`src/rtl/ex_mem_stage.sv`:
```
// EX/MEM pipeline register, data cache handshake, MEM/WB register
// and saturating access/miss counters; all flops use the falling edge.
module ex_mem_stage #(
  parameter int CNT_W = 16
) (
  input  logic             clk_i,
  input  logic             rst_n,
  input  logic [1:0]       wb_i,
  input  logic [1:0]       mem_i,
  input  logic [31:0]      alu_i,
  input  logic [31:0]      wdata_i,
  input  logic [4:0]       rdaddr_i,
  output logic             dc_req_o,
  output logic             dc_we_o,
  output logic [31:0]      dc_addr_o,
  output logic [31:0]      dc_wdata_o,
  input  logic [31:0]      dc_rdata_i,
  input  logic             dc_stall_i,
  output logic             stall_o,
  output logic             exmem_regwrite_o,
  output logic [4:0]       exmem_rdaddr_o,
  output logic [1:0]       wb_o,
  output logic [31:0]      rdata_o,
  output logic [31:0]      alu_o,
  output logic [4:0]       rdaddr_o,
  output logic [CNT_W-1:0] acc_cnt_o,
  output logic [CNT_W-1:0] miss_cnt_o
);

  typedef struct packed {
    logic [1:0]  wb;
    logic [1:0]  mem;
    logic [31:0] alu;
    logic [31:0] wdata;
    logic [4:0]  rdaddr;
  } ex_mem_t;

  typedef enum logic {
    IDLE,
    MISS
  } state_t;

  ex_mem_t q;
  state_t  st;
  state_t  st_nx;
  logic    mop;
  logic    ld;
  logic    acc_inc;
  logic    miss_inc;

  assign mop        = q.mem[1] | q.mem[0];
  // Read+write together behaves as a store, so only a pure read loads.
  assign ld         = q.mem == 2'b01;
  assign dc_req_o   = mop;
  assign dc_we_o    = q.mem[1];
  assign dc_addr_o  = q.alu;
  assign dc_wdata_o = q.wdata;
  assign stall_o    = mop & dc_stall_i;
  assign acc_inc    = mop & ~dc_stall_i;

  assign exmem_regwrite_o = q.wb[1];
  assign exmem_rdaddr_o   = q.rdaddr;

  always_ff @(negedge clk_i or negedge rst_n) begin
    if (!rst_n) begin
      q <= '0;
    end else if (!stall_o) begin
      q <= '{wb: wb_i, mem: mem_i, alu: alu_i,
             wdata: wdata_i, rdaddr: rdaddr_i};
    end
  end

  always_ff @(negedge clk_i or negedge rst_n) begin
    if (!rst_n) begin
      st <= IDLE;
    end else begin
      st <= st_nx;
    end
  end

  always_comb begin
    st_nx    = st;
    miss_inc = 1'b0;
    unique case (st)
      IDLE: begin
        if (mop && dc_stall_i) begin
          st_nx    = MISS;
          miss_inc = 1'b1;
        end
      end
      MISS: begin
        if (!dc_stall_i) begin
          st_nx = IDLE;
        end
      end
      default: st_nx = IDLE;
    endcase
  end

  always_ff @(negedge clk_i or negedge rst_n) begin
    if (!rst_n) begin
      acc_cnt_o  <= '0;
      miss_cnt_o <= '0;
    end else begin
      if (acc_inc && acc_cnt_o != '1) begin
        acc_cnt_o <= acc_cnt_o + 1'b1;
      end
      if (miss_inc && miss_cnt_o != '1) begin
        miss_cnt_o <= miss_cnt_o + 1'b1;
      end
    end
  end

  always_ff @(negedge clk_i or negedge rst_n) begin
    if (!rst_n) begin
      wb_o     <= '0;
      rdata_o  <= '0;
      alu_o    <= '0;
      rdaddr_o <= '0;
    end else if (stall_o) begin
      wb_o <= 2'b00;
    end else begin
      wb_o     <= q.wb;
      alu_o    <= q.alu;
      rdaddr_o <= q.rdaddr;
      if (ld) begin
        rdata_o <= dc_rdata_i;
      end
    end
  end

endmodule
```
`config.mk`:
```
export PLATFORM = ihp-sg13g2
export DESIGN_NAME = ex_mem_stage
export DESIGN_NICKNAME = d
export VERILOG_FILES = /design/src/rtl/ex_mem_stage.sv
export SDC_FILE = /design/constraint.sdc
export NUM_CORES = 1
export LEC_CHECK = 0
export BUFFER_PORTS_ARGS = -buffer_cell sg13g2_buf_1
export CORE_AREA = 18 18 183 186
export DETAILED_ROUTE_END_ITERATION = 10
export DIE_AREA = 0 0 201 204
export GPL_TIMING_DRIVEN = 0
export PLACE_DENSITY_LB_ADDON = 0.3
export SYNTH_ARGS = -nofsm -noshare
export SYNTH_HDL_FRONTEND = slang
export SYNTH_SLANG_ARGS = --single-unit
```
`constraint.sdc`:
```
create_clock -name clk_i -period 1.5 [get_ports clk_i]
set_input_delay 0.3 -clock clk_i [delete_from_list [all_inputs] [get_ports clk_i]]
set_output_delay 0.3 -clock clk_i [all_outputs]
set_load 0.02 [all_outputs]
```
`ihp-sg13g2_excerpts/config.mk`:
```
# Excerpt of ihp-sg13g2/config.mk
# A value set with ?= is a default, which the design's own settings replace.
export DONT_USE_CELLS += \
sg13g2_lgcp_1 \
sg13g2_sighold \
sg13g2_slgcp_1 \
sg13g2_dfrbp_2
export CORE_MARGIN ?= 17.5
export PLACE_DENSITY ?= 0.65
export MIN_ROUTING_LAYER    ?= Metal2
export MAX_ROUTING_LAYER    ?= Metal5
```
`ihp-sg13g2_excerpts/tech.lef`:
```
# Excerpt of ihp-sg13g2/lef/sg13g2_tech.lef
LAYER Metal2
  TYPE ROUTING ;
  DIRECTION VERTICAL ;
  PITCH 0.48 ;
  WIDTH 0.20 ;
END Metal2
LAYER Metal3
  TYPE ROUTING ;
  DIRECTION HORIZONTAL ;
  PITCH 0.42 ;
  WIDTH 0.20 ;
END Metal3
LAYER Metal4
  TYPE ROUTING ;
  DIRECTION VERTICAL ;
  PITCH 0.48 ;
  WIDTH 0.20 ;
END Metal4
LAYER Metal5
  TYPE ROUTING ;
  DIRECTION HORIZONTAL ;
  PITCH 0.42 ;
  WIDTH 0.20 ;
END Metal5
# Excerpt of ihp-sg13g2/lef/sg13g2_stdcell.lef
SITE CoreSite
  CLASS CORE ;
  SIZE 0.48 BY 3.78 ;
END CoreSite
```
`ihp-sg13g2_excerpts/setRC.tcl`:
```
# Excerpt of ihp-sg13g2/setRC.tcl
# kohm/um and pF/um, for estimates until the routed wires are extracted.
set_layer_rc -layer Metal2 -resistance 2.53519E-03 -capacitance 1.69121E-04
set_layer_rc -layer Metal3 -resistance 1.54329E-03 -capacitance 1.82832E-04
set_layer_rc -layer Metal4 -resistance 6.31424E-04 -capacitance 1.66454E-04
set_layer_rc -layer Metal5 -resistance 6.84051E-04 -capacitance 8.57431E-05
set_wire_rc -signal -resistance 2.07259E-03 -capacitance 1.73072E-04
set_wire_rc -clock -resistance 2.48603E-03 -capacitance 1.44812E-04
```
`ihp-sg13g2_excerpts/cells.lib`:
```
/* Excerpt of the cell library that the flow read, with its values unchanged. Cells: for some kinds
   of gate, the type with the most total area after synthesis of run 1. Everything else is left out.
   */
/* ihp-sg13g2/lib/sg13g2_stdcell_typ_1p20V_25C.lib */
library (sg13g2_stdcell_typ_1p20V_25C) {
  delay_model : table_lookup;
  capacitive_load_unit (1,pf);
  leakage_power_unit : "1pW";
  time_unit : "1ns";
  voltage_unit : "1V";
  input_threshold_pct_fall : 50;
  input_threshold_pct_rise : 50;
  nom_temperature : 25;
  nom_voltage : 1.2;
  output_threshold_pct_fall : 50;
  output_threshold_pct_rise : 50;
  slew_lower_threshold_pct_fall : 20;
  slew_lower_threshold_pct_rise : 20;
  slew_upper_threshold_pct_fall : 80;
  slew_upper_threshold_pct_rise : 80;
  operating_conditions (sg13g2_stdcell_typ_1p20V_25C) {
    process : 1;
    temperature : 25;
    voltage : 1.2;
  }
  cell (sg13g2_buf_1) {
    area : 7.2576;
    cell_leakage_power : 110.317;
    pin (X) {
      direction : "output";
      function : "A";
    }
    pin (A) {
      direction : "input";
      capacitance : 0.00226339;
    }
  }
  cell (sg13g2_dfrbpq_1) {
    area : 48.9888;
    cell_leakage_power : 510.516;
    pin (Q) {
      direction : "output";
      function : "IQ";
    }
    pin (CLK) {
      direction : "input";
      capacitance : 0.00276968;
    }
    pin (D) {
      direction : "input";
      capacitance : 0.00141962;
    }
    pin (RESET_B) {
      direction : "input";
      capacitance : 0.00508666;
    }
    ff (IQ,IQN) {
      clear : "RESET_B'";
      clocked_on : "CLK";
      next_state : "D";
    }
  }
  cell (sg13g2_mux2_1) {
    area : 18.144;
    cell_leakage_power : 246.339;
    pin (X) {
      direction : "output";
      function : "(!S*A0)+(S*A1)";
    }
    pin (A0) {
      direction : "input";
      capacitance : 0.00278055;
    }
    pin (A1) {
      direction : "input";
      capacitance : 0.00288461;
    }
    pin (S) {
      direction : "input";
      capacitance : 0.00505031;
    }
  }
  cell (sg13g2_nand4_1) {
    area : 10.8864;
    cell_leakage_power : 91.5718;
    pin (Y) {
      direction : "output";
      function : "!(A*B*C*D)";
    }
    pin (A) {
      direction : "input";
      capacitance : 0.00287103;
    }
    pin (B) {
      direction : "input";
      capacitance : 0.00301034;
    }
    pin (C) {
      direction : "input";
      capacitance : 0.00302907;
    }
    pin (D) {
      direction : "input";
      capacitance : 0.00299934;
    }
  }
}
```
**Use of the excerpt's cells after synthesis of run 1**

Instances and area:

| cell type | number | area of all instances (um^2) |
|---|---|---|
| dfrbpq_1 | 177 | 8671.0 |
| mux2_1 | 145 | 2630.9 |
| buf_1 | 73 | 529.8 |
| nand4_1 | 14 | 152.4 |
| types not in the excerpt (22) | 130 | 1320.8 |
| total | 539 | 13305.0 |

==> results by group, run 1 <==
Min path
  – HP Class: reg2reg

Drt
  – Final wirelength: 55800 um
  – Max Used Layer: Metal5
  – Wl on Metal2: 28800 um
  – Metal3 wire length: 21100 um
  – Vias post-DR: 8193
  – Wire length per cell: 43.6 um
  – Number of routed nets with antenna violations: 0
  – DR WL Metal4: 5780 um
  – Vias per cell: 6.40
  – Pre-Repair DR Iteration Count: 5
  – DR iter-0 viols: 834
  – DRC violations left: 0

Global routing
  – Pin count of the biggest net entering global routing: 17
  – Initial antenna violation count: 0
  – First-pass GRT wire length: 68300 um
  – Vias in the first global route: 7886
  – All-Layer GR Usage: 0.151
  – Total grt overflow: 0

Worst setup path
  – Setup slack, reg-to-reg: -380 ps
  – Crit. path cell count: 6
  – Crit. End Element: primary output
  – Worst Path Class, Setup: reg2out
  – Largest delay contributor family on the critical path: buffers and inverters
  – Max incr delay on CP: 190 ps
  – R2R Path Start: miss_cnt_o[9]
  – Reg2reg end: miss_cnt_o[0]
  – CP startpoint kind: flop
  – Max FO, Critical Path: 2
  – Slowest-stage cell, CP: dfrbpq_2
  – Worst Path Buf+Inv: 5
  – Cell Chain, Critical Path: o21ai_1 -> buf_8 -> buf_16 -> buf_16 -> inv_8 -> buf_8
  – CP endpoint: stall_o
  – Crit path arrival time: 1830 ps
  – Worst Setup SP: dc_we_o
  – Register-to-Register Path Depth: 5
  – Critical Path RT: 1200 ps

Layout
  – Nets: 1375
  – Final core utilization: 0.901
  – Multi-input logic area: 3960 um2
  – Final Non-Filler Cells: 1280
  – Final Instance Area: 24700 um2
  – Fillers: 545
  – ANT cells: 0
  – Register Area: 8960 um2
  – Share of cells above drive strength 1: 0.422
  – Layout Area Growth over Synthesis: 85.4%

Clock tree
  – Clock Path Buffers: 3
  – Num CTS Buffers: 49
  – CTS sink count: 177
  – Clock Latency Late Sink: 440 ps
  – CTS clk-pin slew, worst paths: 50 ps
  – Clk root buf: buf_8
  – Htree depth: 5
  – CTS tree: built

Power and ir drop
  – Power per cell area: 802 nW/um2
  – Sequential Power Share: 0.415
  – Static Leakage: 0.548 uW
  – Comb power frac: 0.248
  – Internal: 14200 uW
  – Part of the power in the clock network: 0.337
  – Sw Ratio: 0.285
  – Worst ir drop on vdd: 0.00601 V
  – Sw power: 5630 uW
  – Power Total: 19800 uW

Timing
  – RSZ-0062 raised after global routing: yes
  – Setup ws final: -634 ps
  – Final Skew: 45.2 ps
  – Worst slew margin: 0.843
  – Hold Vio Cnt, Final: 0
  – Final Max Tran Viols: 0
  – Max-fanout violation count: 1
  – Setup TNS: -79000 ps
  – Final setup fails: 367
  – Worst slew pin tran: 394 ps

Outcome
  – Status: finished, violations left
  – Failing checks: fanout limit, setup timing

Synth
  – Cells after synthesis: 539
  – Yosys reg bits: 177
  – Synth area leaders: dfrbpq_1 65%, mux2_1 20%, buf_1 4.0%, nand4_1 1.1%, xnor2_1 1.1%
  – Seq/Total Area, Yosys: 0.652
  – Share of the synthesized area in the top cell type: 0.652
  – Yosys warning count: 1
  – Synthesized area per cell: 24.7 um2
  – Mapped Nets: 647
  – Synthesized cell area: 13300 um2
  – Yosys top cell by area: dfrbpq_1
  – Netlist cell types: 26

Flow run
  – # Max-Cap Violations: 0

Floorplan
  – Die area: 41000 um2
  – I/O pin total: 284
  – Die width: 201 um
  – Initial core utilization: 0.486
  – Core ar.: 27400 um2
  – Die height: 204 um
  – Tap cell count: 0
  – Row cnt: 44

Placement
  – Placer Congestion: 0.570
  – HPWL Detailed: 22800 um
  – IO Port Bufs: 283
  – DP Area: 16100 um2
  – DP Cell Count: 869
-- synthesized netlist by cell type --
cell type,n
nand4_1,14
and4_1,2
or3_1,1
nor2b_1,2
nor4_1,4
nand2b_1,4
nor3_2,4
nor4_2,6
nand2_1,13
a21oi_1,11
buf_1,73
dfrbpq_1,177
inv_1,12
xnor2_1,10
xor2_1,6
mux2_1,145
o21ai_1,3
a22oi_1,1
nand3_1,10
nor3_1,5
nor2_2,1
buf_2,14
nor2_1,10
a21o_1,1
and2_1,9
buf_4,1
-- placed cells by master, fill, tap and decap left out, drive strengths merged, types with 2 or more instances in the layout --
master,instances
a21oi,11
nand3,10
nand2b,4
mux2,145
xor2,6
nor3,9
and2,9
nand2,13
xnor2,10
dfrbpq,177
and4,2
nand4,14
nor2b,2
inv,203
buf,638
nor2,11
o21ai,3
nor4,10
-- logic make-up (layout without fill, tap and decap cells) --
| group | Yosys count | count (layout) | synth area share |
|---|---|---|---|
| AOI/OAI and AO/OA | 16 | 16 | 0.0113 |
| xor gates and xnor gates | 16 | 16 | 0.0175 |
| buffers and inverters | 100 | 841 | 0.0554 |
| DFF | 177 | 177 | 0.652 |
| muxes | 145 | 145 | 0.198 |
| and+or+nand+nor | 85 | 85 | 0.0664 |
-- final cells by class --
| class | instances | area share |
|---|---|---|
| buffer | 88 | 0.0725 |
| clock buffer | 49 | 0.0610 |
| clock inverter | 192 | 0.0424 |
| inverter | 11 | 0.00302 |
| multi-input combinational | 262 | 0.161 |
| sequential | 177 | 0.363 |
| timing repair buffer | 501 | 0.297 |
-- layer usage --
layer / vias to the layer above / global-route usage
Metal2: 4110 / 0.396
Metal1: 3428 / -
Metal4: 10 / 0.0176
Metal5: - / 0.00104
Metal3: 645 / 0.207
-- worst min path at each step --
stage / start / cells past startpoint / to
finish: rdaddr_o[3] / 1 / rdaddr_o[3]
global route: rdaddr_o[3] / 1 / rdaddr_o[3]
CTS: q[71] / 1 / wb_o[0]
detailed placement: q[71] / 1 / wb_o[0]
global placement: q[71] / 1 / wb_o[0]
floorplan: q[71] / 1 / wb_o[0]
-- state kept, by name, indices dropped and copies added (netlist names) --
signal	flops
dc_wdata_o	32
exmem_regwrite_o	1
miss_cnt_o	16
rdata_o	32
acc_cnt_o	16
rdaddr_o	5
q	2
exmem_rdaddr_o	5
wb_o	2
alu_o	32
st	1
dc_addr_o	32
dc_we_o	1
-- stage by stage --
stage	hold slack, ps	setup slack, ps
finish	331	-634
global route	346	-697
CTS	293	-610
detailed placement	280	-1340
global placement	270	-3770
floorplan	259	-327
-- power by group through the flow --
| stage | Sequential (uW) | Clock, uW | Combinational [uW] |
|---|---|---|---|
| 6_report | 8210 | 6660 | 4910 |
| 2_1_floorplan | 8150 | 506 | 1020 |
| 3_5_place_dp | 7860 | 506 | 2260 |
| 3_3_place_gp | 7910 | 506 | 2180 |
| 5_1_grt | 8240 | 6910 | 5060 |
| 4_1_cts | 8040 | 5850 | 4270 |
-- timing repair --
action	4_1_cts	5_1_grt
gates resized for setup	637	99
hold buffers	0	0
setup buffers	159	19
pin swaps	15	8
endpoints found under the setup margin	468	373
No activity file was read; power rests on OpenSTA's default activity.
==> inputs of run 2 (changes only) <==
--- a/config.mk
+++ b/config.mk
@@ -11,6 +11,7 @@
 export DIE_AREA = 0 0 201 204
 export GPL_TIMING_DRIVEN = 0
 export PLACE_DENSITY_LB_ADDON = 0.3
+export REMOVE_ABC_BUFFERS = 1
 export SYNTH_ARGS = -nofsm -noshare
 export SYNTH_HDL_FRONTEND = slang
 export SYNTH_SLANG_ARGS = --single-unit
==> run 2 against run 1 <==
Against the previous run:
- the run still ends with fanout limit, setup timing unresolved
- sequential share of layout area increased by 2.2 points
- worst setup slack improved by 0.60 ps
- wire length decreased by 20%
- sequential power about the same
- die area unchanged
- non-clock buffer count decreased by 71
- clock skew decreased by 8.9 ps
- clock power decreased by 5.0%
- final cell count decreased by 5.5%
- combinational power decreased by 13%
- via count decreased by 12%
- critical path depth decreased by 1
- critical endpoint unchanged
==> results by group, run 2 (synthesis results as in run 1) <==
Outcome
  – Status: finished, violations left
  – Failing checks: fanout limit, setup timing

Flow run
  – # Max-Cap Violations: 0 (unchanged)

Drt
  – Vias post-DR: 7250 (-12%)
  – Number of routed nets with antenna violations: 0 (unchanged)
  – Wl on Metal2: 25400 um (-12%)
  – Vias per cell: 6.00 (-6.3%)
  – Wire length per cell: 37.0 um (-15%)
  – DR iter-0 viols: 663 (-21%)
  – Metal3 wire length: 16100 um (-24%)
  – DRC violations left: 0 (unchanged)
  – Final wirelength: 44700 um (-20%)
  – DR WL Metal4: 3200 um (-45%)
  – Pre-Repair DR Iteration Count: 4 (-1)

Floorplan
  – Die area: 41000 um2 (unchanged)
  – Die height: 204 um (unchanged)
  – Row cnt: 44 (unchanged)
  – Core ar.: 27400 um2 (unchanged)
  – I/O pin total: 284 (unchanged)
  – Tap cell count: 0 (unchanged)
  – Die width: 201 um (unchanged)
  – Initial core utilization: 0.486 (unchanged)

Clock tree
  – Clock Path Buffers: 3 (unchanged)
  – Clock Latency Late Sink: 420 ps (-20 ps)
  – CTS clk-pin slew, worst paths: 40 ps (about the same)
  – CTS tree: built
  – Num CTS Buffers: 49 (unchanged)
  – Hold buffer count at CTS: 0 (unchanged)
  – Clk root buf: buf_8
  – CTS sink count: 177 (unchanged)
  – Htree depth: 5 (unchanged)

Global routing
  – Initial antenna violation count: 0 (unchanged)
  – First-pass GRT wire length: 46800 um (-32%)
  – Vias in the first global route: 6119 (-22%)
  – Total grt overflow: 0 (unchanged)
  – All-Layer GR Usage: 0.100 (-0.0504)
  – Pin count of the biggest net entering global routing: 17 (unchanged)

Layout
  – Nets: 1304 (-5.2%)
  – Final Instance Area: 23300 um2 (-5.4%)
  – Most common cell after layout, fill and taps aside: buf_1
  – Final core utilization: 0.852 (-0.0488)
  – Most frequent cells in the layout: 293 x buf_1, 221 x buf_8, 201 x inv_1, 175 x dfrbpq_2, 145 x mux2_1
  – ANT cells: 0 (unchanged)
  – Layout Area Growth over Synthesis: 75.3%
  – Share of cells above drive strength 1: 0.390 (-0.0315)

Min path
  – HP Class: reg2reg

Worst setup path
  – CP startpoint kind: flop
  – Max FO, Critical Path: 4 (+2)
  – Critical Path RT: 1200 ps (about the same)
  – Crit. End Element: primary output
  – Crit path arrival time: 1830 ps (about the same)
  – Worst Path Class, Setup: reg2out

Power and ir drop
  – Sw Ratio: 0.264 (-0.0206)
  – Power per cell area: 807 nW/um2 (+0.61%)
  – Static Leakage: 0.580 uW (+5.8%)
  – Comb power frac: 0.226 (-0.022)
  – Sequential Power Share: 0.437 (+0.022)
  – Part of the power in the clock network: 0.336 (about the same)
  – Sw power: 4970 uW (-12%)
  – Worst ir drop on vdd: 0.0109 V (+81%)
  – Power Total: 18800 uW (-4.8%)
  – Internal: 13900 uW (-2.1%)

Timing
  – Final Skew: 36.3 ps (-8.89 ps)
  – Setup ws final: -633 ps (+0.604 ps)
  – Hold Vio Cnt, Final: 0 (unchanged)
  – Final Max Tran Viols: 0 (unchanged)
  – Final setup fails: 409 (+11%)
  – Max-fanout violation count: 1 (unchanged)
  – RSZ-0062 raised after global routing: yes
  – Setup TNS: -93540 ps (-14530 ps)
  – Worst slew margin: 0.759 (-0.0841)
  – Worst slew pin tran: 605 ps (+211 ps)

Placement
  – IO Port Bufs: 283 (unchanged)
  – HPWL Detailed: 21800 um (-4.4%)
  – Placer Congestion: 0.596 (+4.5%)
  – DP Area: 15100 um2 (-6.4%)
==> run 2: timing repair <==
item | 4_1_cts | 5_1_grt
setup endpoints to repair | 479 | 420
pin swaps | 4 | 22
resized for setup | 185 | 494
setup buffers | 16 | 169
==> run 2: final timing paths <==
check	from	to	slack (ps)	cells after the start
worst max-delay path	q[69]	stall_o	-630	5
worst min-delay path	miss_cnt_o[3]	miss_cnt_o[3]	320	2
worst max register to register	acc_cnt_o[6]	acc_cnt_o[2]	-200	5
worst min register to register	miss_cnt_o[3]	miss_cnt_o[3]	320	2
max in group asynchronous	rst_n	alu_o[4]	-160	5
min in group asynchronous	rst_n	rdaddr_o[2]	1040	3
==> run 2: layout make-up <==
type                       instances  area, um2
fill                             743       4060
clock buffer                      49       1500
inverter                          11       74.4
multi-input combinational        262       3950
sequential                       177       8990
timing repair buffer             518       7760
clock inverter                   192       1050
==> run 2: routing by layer <==
layer,track usage,up-vias,part of all wire
Metal3,0.148,353,0.36
Metal1,-,3293,-
Metal2,0.261,3604,0.57
Metal5,0,-,0
Metal4,0.00295,0,0.072
==> run 2: through the flow <==
| step | setup slack (ps) | cells | hold WS, ps |
|---|---|---|---|
| 2_1_floorplan | -4670 | 451 | 254 |
| 3_3_place_gp | -5680 | 734 | 263 |
| 3_5_place_dp | -1230 | 791 | 274 |
| 4_1_cts | -548 | 1043 | 280 |
| 5_1_grt | -691 | 1209 | 338 |
| 6_report | -633 | 1209 | 322 |
==> run 2: worst max-delay path, cell delays in order, from the launching register on <==
cell	delay [ps]
dfrbpq_2	200
o21ai_1	160
buf_4	150
buf_8	80
inv_8	30
buf_16	70
==> run 2: power by group through the flow <==
stage,Clock (uW),Sequential [uW],Combinational [uW]
final,6330,8230,4260
after global routing,6680,8270,4430
after CTS,5840,7900,2460
after detailed placement,506,7860,2030
after global placement,506,7900,2380
after floorplan,506,8290,973
==> inputs of run 3 (changes only) <==
--- a/config.mk
+++ b/config.mk
@@ -6,9 +6,9 @@
 export NUM_CORES = 1
 export LEC_CHECK = 0
 export BUFFER_PORTS_ARGS = -buffer_cell sg13g2_buf_1
-export CORE_AREA = 18 18 183 186
+export CORE_AREA = 20 20 185 188
 export DETAILED_ROUTE_END_ITERATION = 10
-export DIE_AREA = 0 0 201 204
+export DIE_AREA = 0 0 205 208
 export GPL_TIMING_DRIVEN = 0
 export PLACE_DENSITY_LB_ADDON = 0.3
 export REMOVE_ABC_BUFFERS = 1
==> run 3 against run 2 <==
Against the previous run:
- the flow still finishes with violations (fanout limit, setup timing)
- hold slack worse by 27 ps
- wire length is 5.4% higher
- non-clock buffer count is 28 higher
- final cell count is 2.3% higher
- global-route usage is 3.2 points higher
- clock skew is 19 ps higher
- register-to-register slack worse by 40 ps
- highest routed layer is now Metal5
==> results by group, run 3 (synthesis results as in run 1) <==
Timing
  – RSZ-0062 raised after global routing: yes
  – Final setup fails: 378 (-7.6%)
  – Worst slew margin: 0.865 (+0.107)
  – Final Max Tran Viols: 0 (unchanged)
  – Worst slew pin tran: 337 ps (-268 ps)
  – Final Skew: 54.9 ps (+18.6 ps)
  – Max-fanout violation count: 1 (unchanged)
  – Setup ws final: -543 ps (+90.5 ps)
  – Hold Vio Cnt, Final: 0 (unchanged)
  – Setup TNS: -63380 ps (+30160 ps)

Global routing
  – Pin count of the biggest net entering global routing: 17 (unchanged)
  – All-Layer GR Usage: 0.132 (+0.0321)
  – First-pass GRT wire length: 62000 um (+32%)
  – Vias in the first global route: 7279 (+19%)
  – Initial antenna violation count: 0 (unchanged)
  – Total grt overflow: 0 (unchanged)

Worst setup path
  – Crit. End Element: primary output
  – Worst Path Buf+Inv: 4 (unchanged)
  – Largest delay contributor family on the critical path: buffers and inverters
  – Register-to-Register Path Depth: 6 (+1)
  – Crit path arrival time: 1740 ps (-90 ps)
  – Worst Setup SP: q[69]
  – Worst Path Class, Setup: reg2out
  – Critical Path RT: 1200 ps (about the same)
  – Slowest-stage cell, CP: dfrbpq_2
  – CP startpoint kind: flop
  – Cell Chain, Critical Path: o21ai_1 -> buf_2 -> buf_8 -> inv_8 -> buf_16
  – Crit. path cell count: 5 (unchanged)
  – Max incr delay on CP: 180 ps (-20 ps)
  – CP endpoint: stall_o
  – R2R Path Start: miss_cnt_o[10]
  – Setup slack, reg-to-reg: -240 ps (-40 ps)
  – Reg2reg end: miss_cnt_o[0]
  – Max FO, Critical Path: 3 (-1)

Clock tree
  – Clock Latency Late Sink: 440 ps (+20 ps)
  – Clock Path Buffers: 3 (unchanged)
  – Clk root buf: buf_8
  – Num CTS Buffers: 49 (unchanged)
  – CTS sink count: 177 (unchanged)
  – Hold buffer count at CTS: 0 (unchanged)
  – CTS tree: built
  – Htree depth: 5 (unchanged)
  – CTS clk-pin slew, worst paths: 30 ps (about the same)

Power and ir drop
  – Power per cell area: 812 nW/um2 (+0.68%)
  – Worst ir drop on vdd: 0.0105 V (-3.3%)
  – Static Leakage: 0.541 uW (-6.7%)

Layout
  – Most frequent cells in the layout: 310 x buf_1, 218 x buf_8, 201 x inv_1, 174 x dfrbpq_2, 145 x mux2_1
  – Layout Area Growth over Synthesis: 75.6%
  – Most common cell after layout, fill and taps aside: buf_1
  – Nets: 1332 (+2.1%)
  – ANT cells: 0 (unchanged)
  – Share of cells above drive strength 1: 0.394 (+0.00329)
  – Final core utilization: 0.873 (+0.0212)

Drt
  – Number of routed nets with antenna violations: 0 (unchanged)
  – Final wirelength: 47200 um (+5.4%)
  – Vias per cell: 6.00 (about the same)
  – DR WL Metal4: 2920 um (-8.8%)
  – DR iter-0 viols: 633 (-4.5%)
  – Pre-Repair DR Iteration Count: 4 (unchanged)
  – Wire length per cell: 38.1 um (+3.0%)
  – Vias post-DR: 7424 (+2.4%)
  – Wl on Metal2: 26300 um (+3.4%)
  – DRC violations left: 0 (unchanged)
  – Metal3 wire length: 17900 um (+11%)

Floorplan
  – Die height: 208 um (+2.0%)
  – Die area: 42600 um2 (+4.0%)
  – I/O pin total: 284 (unchanged)
  – Tap cell count: 0 (unchanged)
  – Row cnt: 43 (-2.3%)
  – Die width: 205 um (+2.0%)
  – Initial core utilization: 0.497 (+0.0113)
  – Core ar.: 26800 um2 (-2.3%)

Placement
  – Pre-CTS setup slack: -1410 ps (-175 ps)
  – IO Port Bufs: 283 (unchanged)
  – Placer Congestion: 0.604 (+1.3%)
  – HPWL Detailed: 22700 um (+4.3%)

Min path
  – Hold Path Depth: 1 (-1)
  – HP Class: reg2reg
  – Critical hold path startpoint: q[71]

Outcome
  – Failing checks: fanout limit, setup timing
  – Status: finished, violations left

Flow run
  – # Max-Cap Violations: 0 (unchanged)
-- run 3: cell types whose count changed in the layout (fill, tap and decap cells not counted), moves of 2 or more --
cell,before,now
a21oi_1,10,7
a21oi_2,1,4
nor2_1,7,9
buf_16,39,33
buf_8,221,218
buf_1,293,310
nor4_1,3,0
buf_4,6,12
buf_2,8,22
nor4_2,7,10
nor2_2,4,2
-- run 3: power by group --
part | internal, uW | switching, uW
clock | 3580 | 2830
sequential | 7640 | 545
combinational | 2620 | 1770
total | 13800 | 5140
-- run 3: final cells by class --
cell class,count,area (um2)
Multi-Input combinational cell,262,4000
Clock buffer,49,1500
Sequential cell,177,8990
Timing Repair Buffer,546,7760
Inverter,11,74.4
Fill cell,642,3400
Clock inverter,192,1050
-- run 3: timing repair --
action,4_1_cts,5_1_grt
hold endpoints to repair,0,0
resized for setup,657,20
pin swaps,28,12
setup buffers,142,69
endpoints found under the setup margin,466,424
-- run 3: how the worst min path moves through the flow --
stage	to	slack, ps
2_1_floorplan	wb_o[0]	250
3_3_place_gp	wb_o[0]	260
3_5_place_dp	wb_o[0]	270
4_1_cts	wb_o[0]	270
5_1_grt	wb_o[0]	310
6_report	wb_o[0]	290
-- run 3: worst reg2reg max path, stage delays in order (launching register included) --
cell and delay [ps]:
dfrbpq_2 200, buf_1 80, buf_1 110, nand4_1 300, nor4_2 360, nand4_1 330, o21ai_1 220
-- run 3: per-layer routing --
metal / vias to the layer above / global-route usage / part of all wire
Metal4: 6 / 0.00887 / 0.062
Metal1: 3337 / - / -
Metal3: 383 / 0.178 / 0.38
Metal5: - / 0 / 0.00064
Metal2: 3698 / 0.367 / 0.56
-- run 3: through the flow --
step	cell area (um2)	std cells	total power, uW	hold WS [ps]
6_report	23400	1237	19000	295
5_1_grt	23400	1237	19600	310
4_1_cts	22700	1171	17900	275
3_5_place_dp	15100	789	10400	268
3_3_place_gp	14700	734	10800	263
2_1_floorplan	12600	451	9770	254
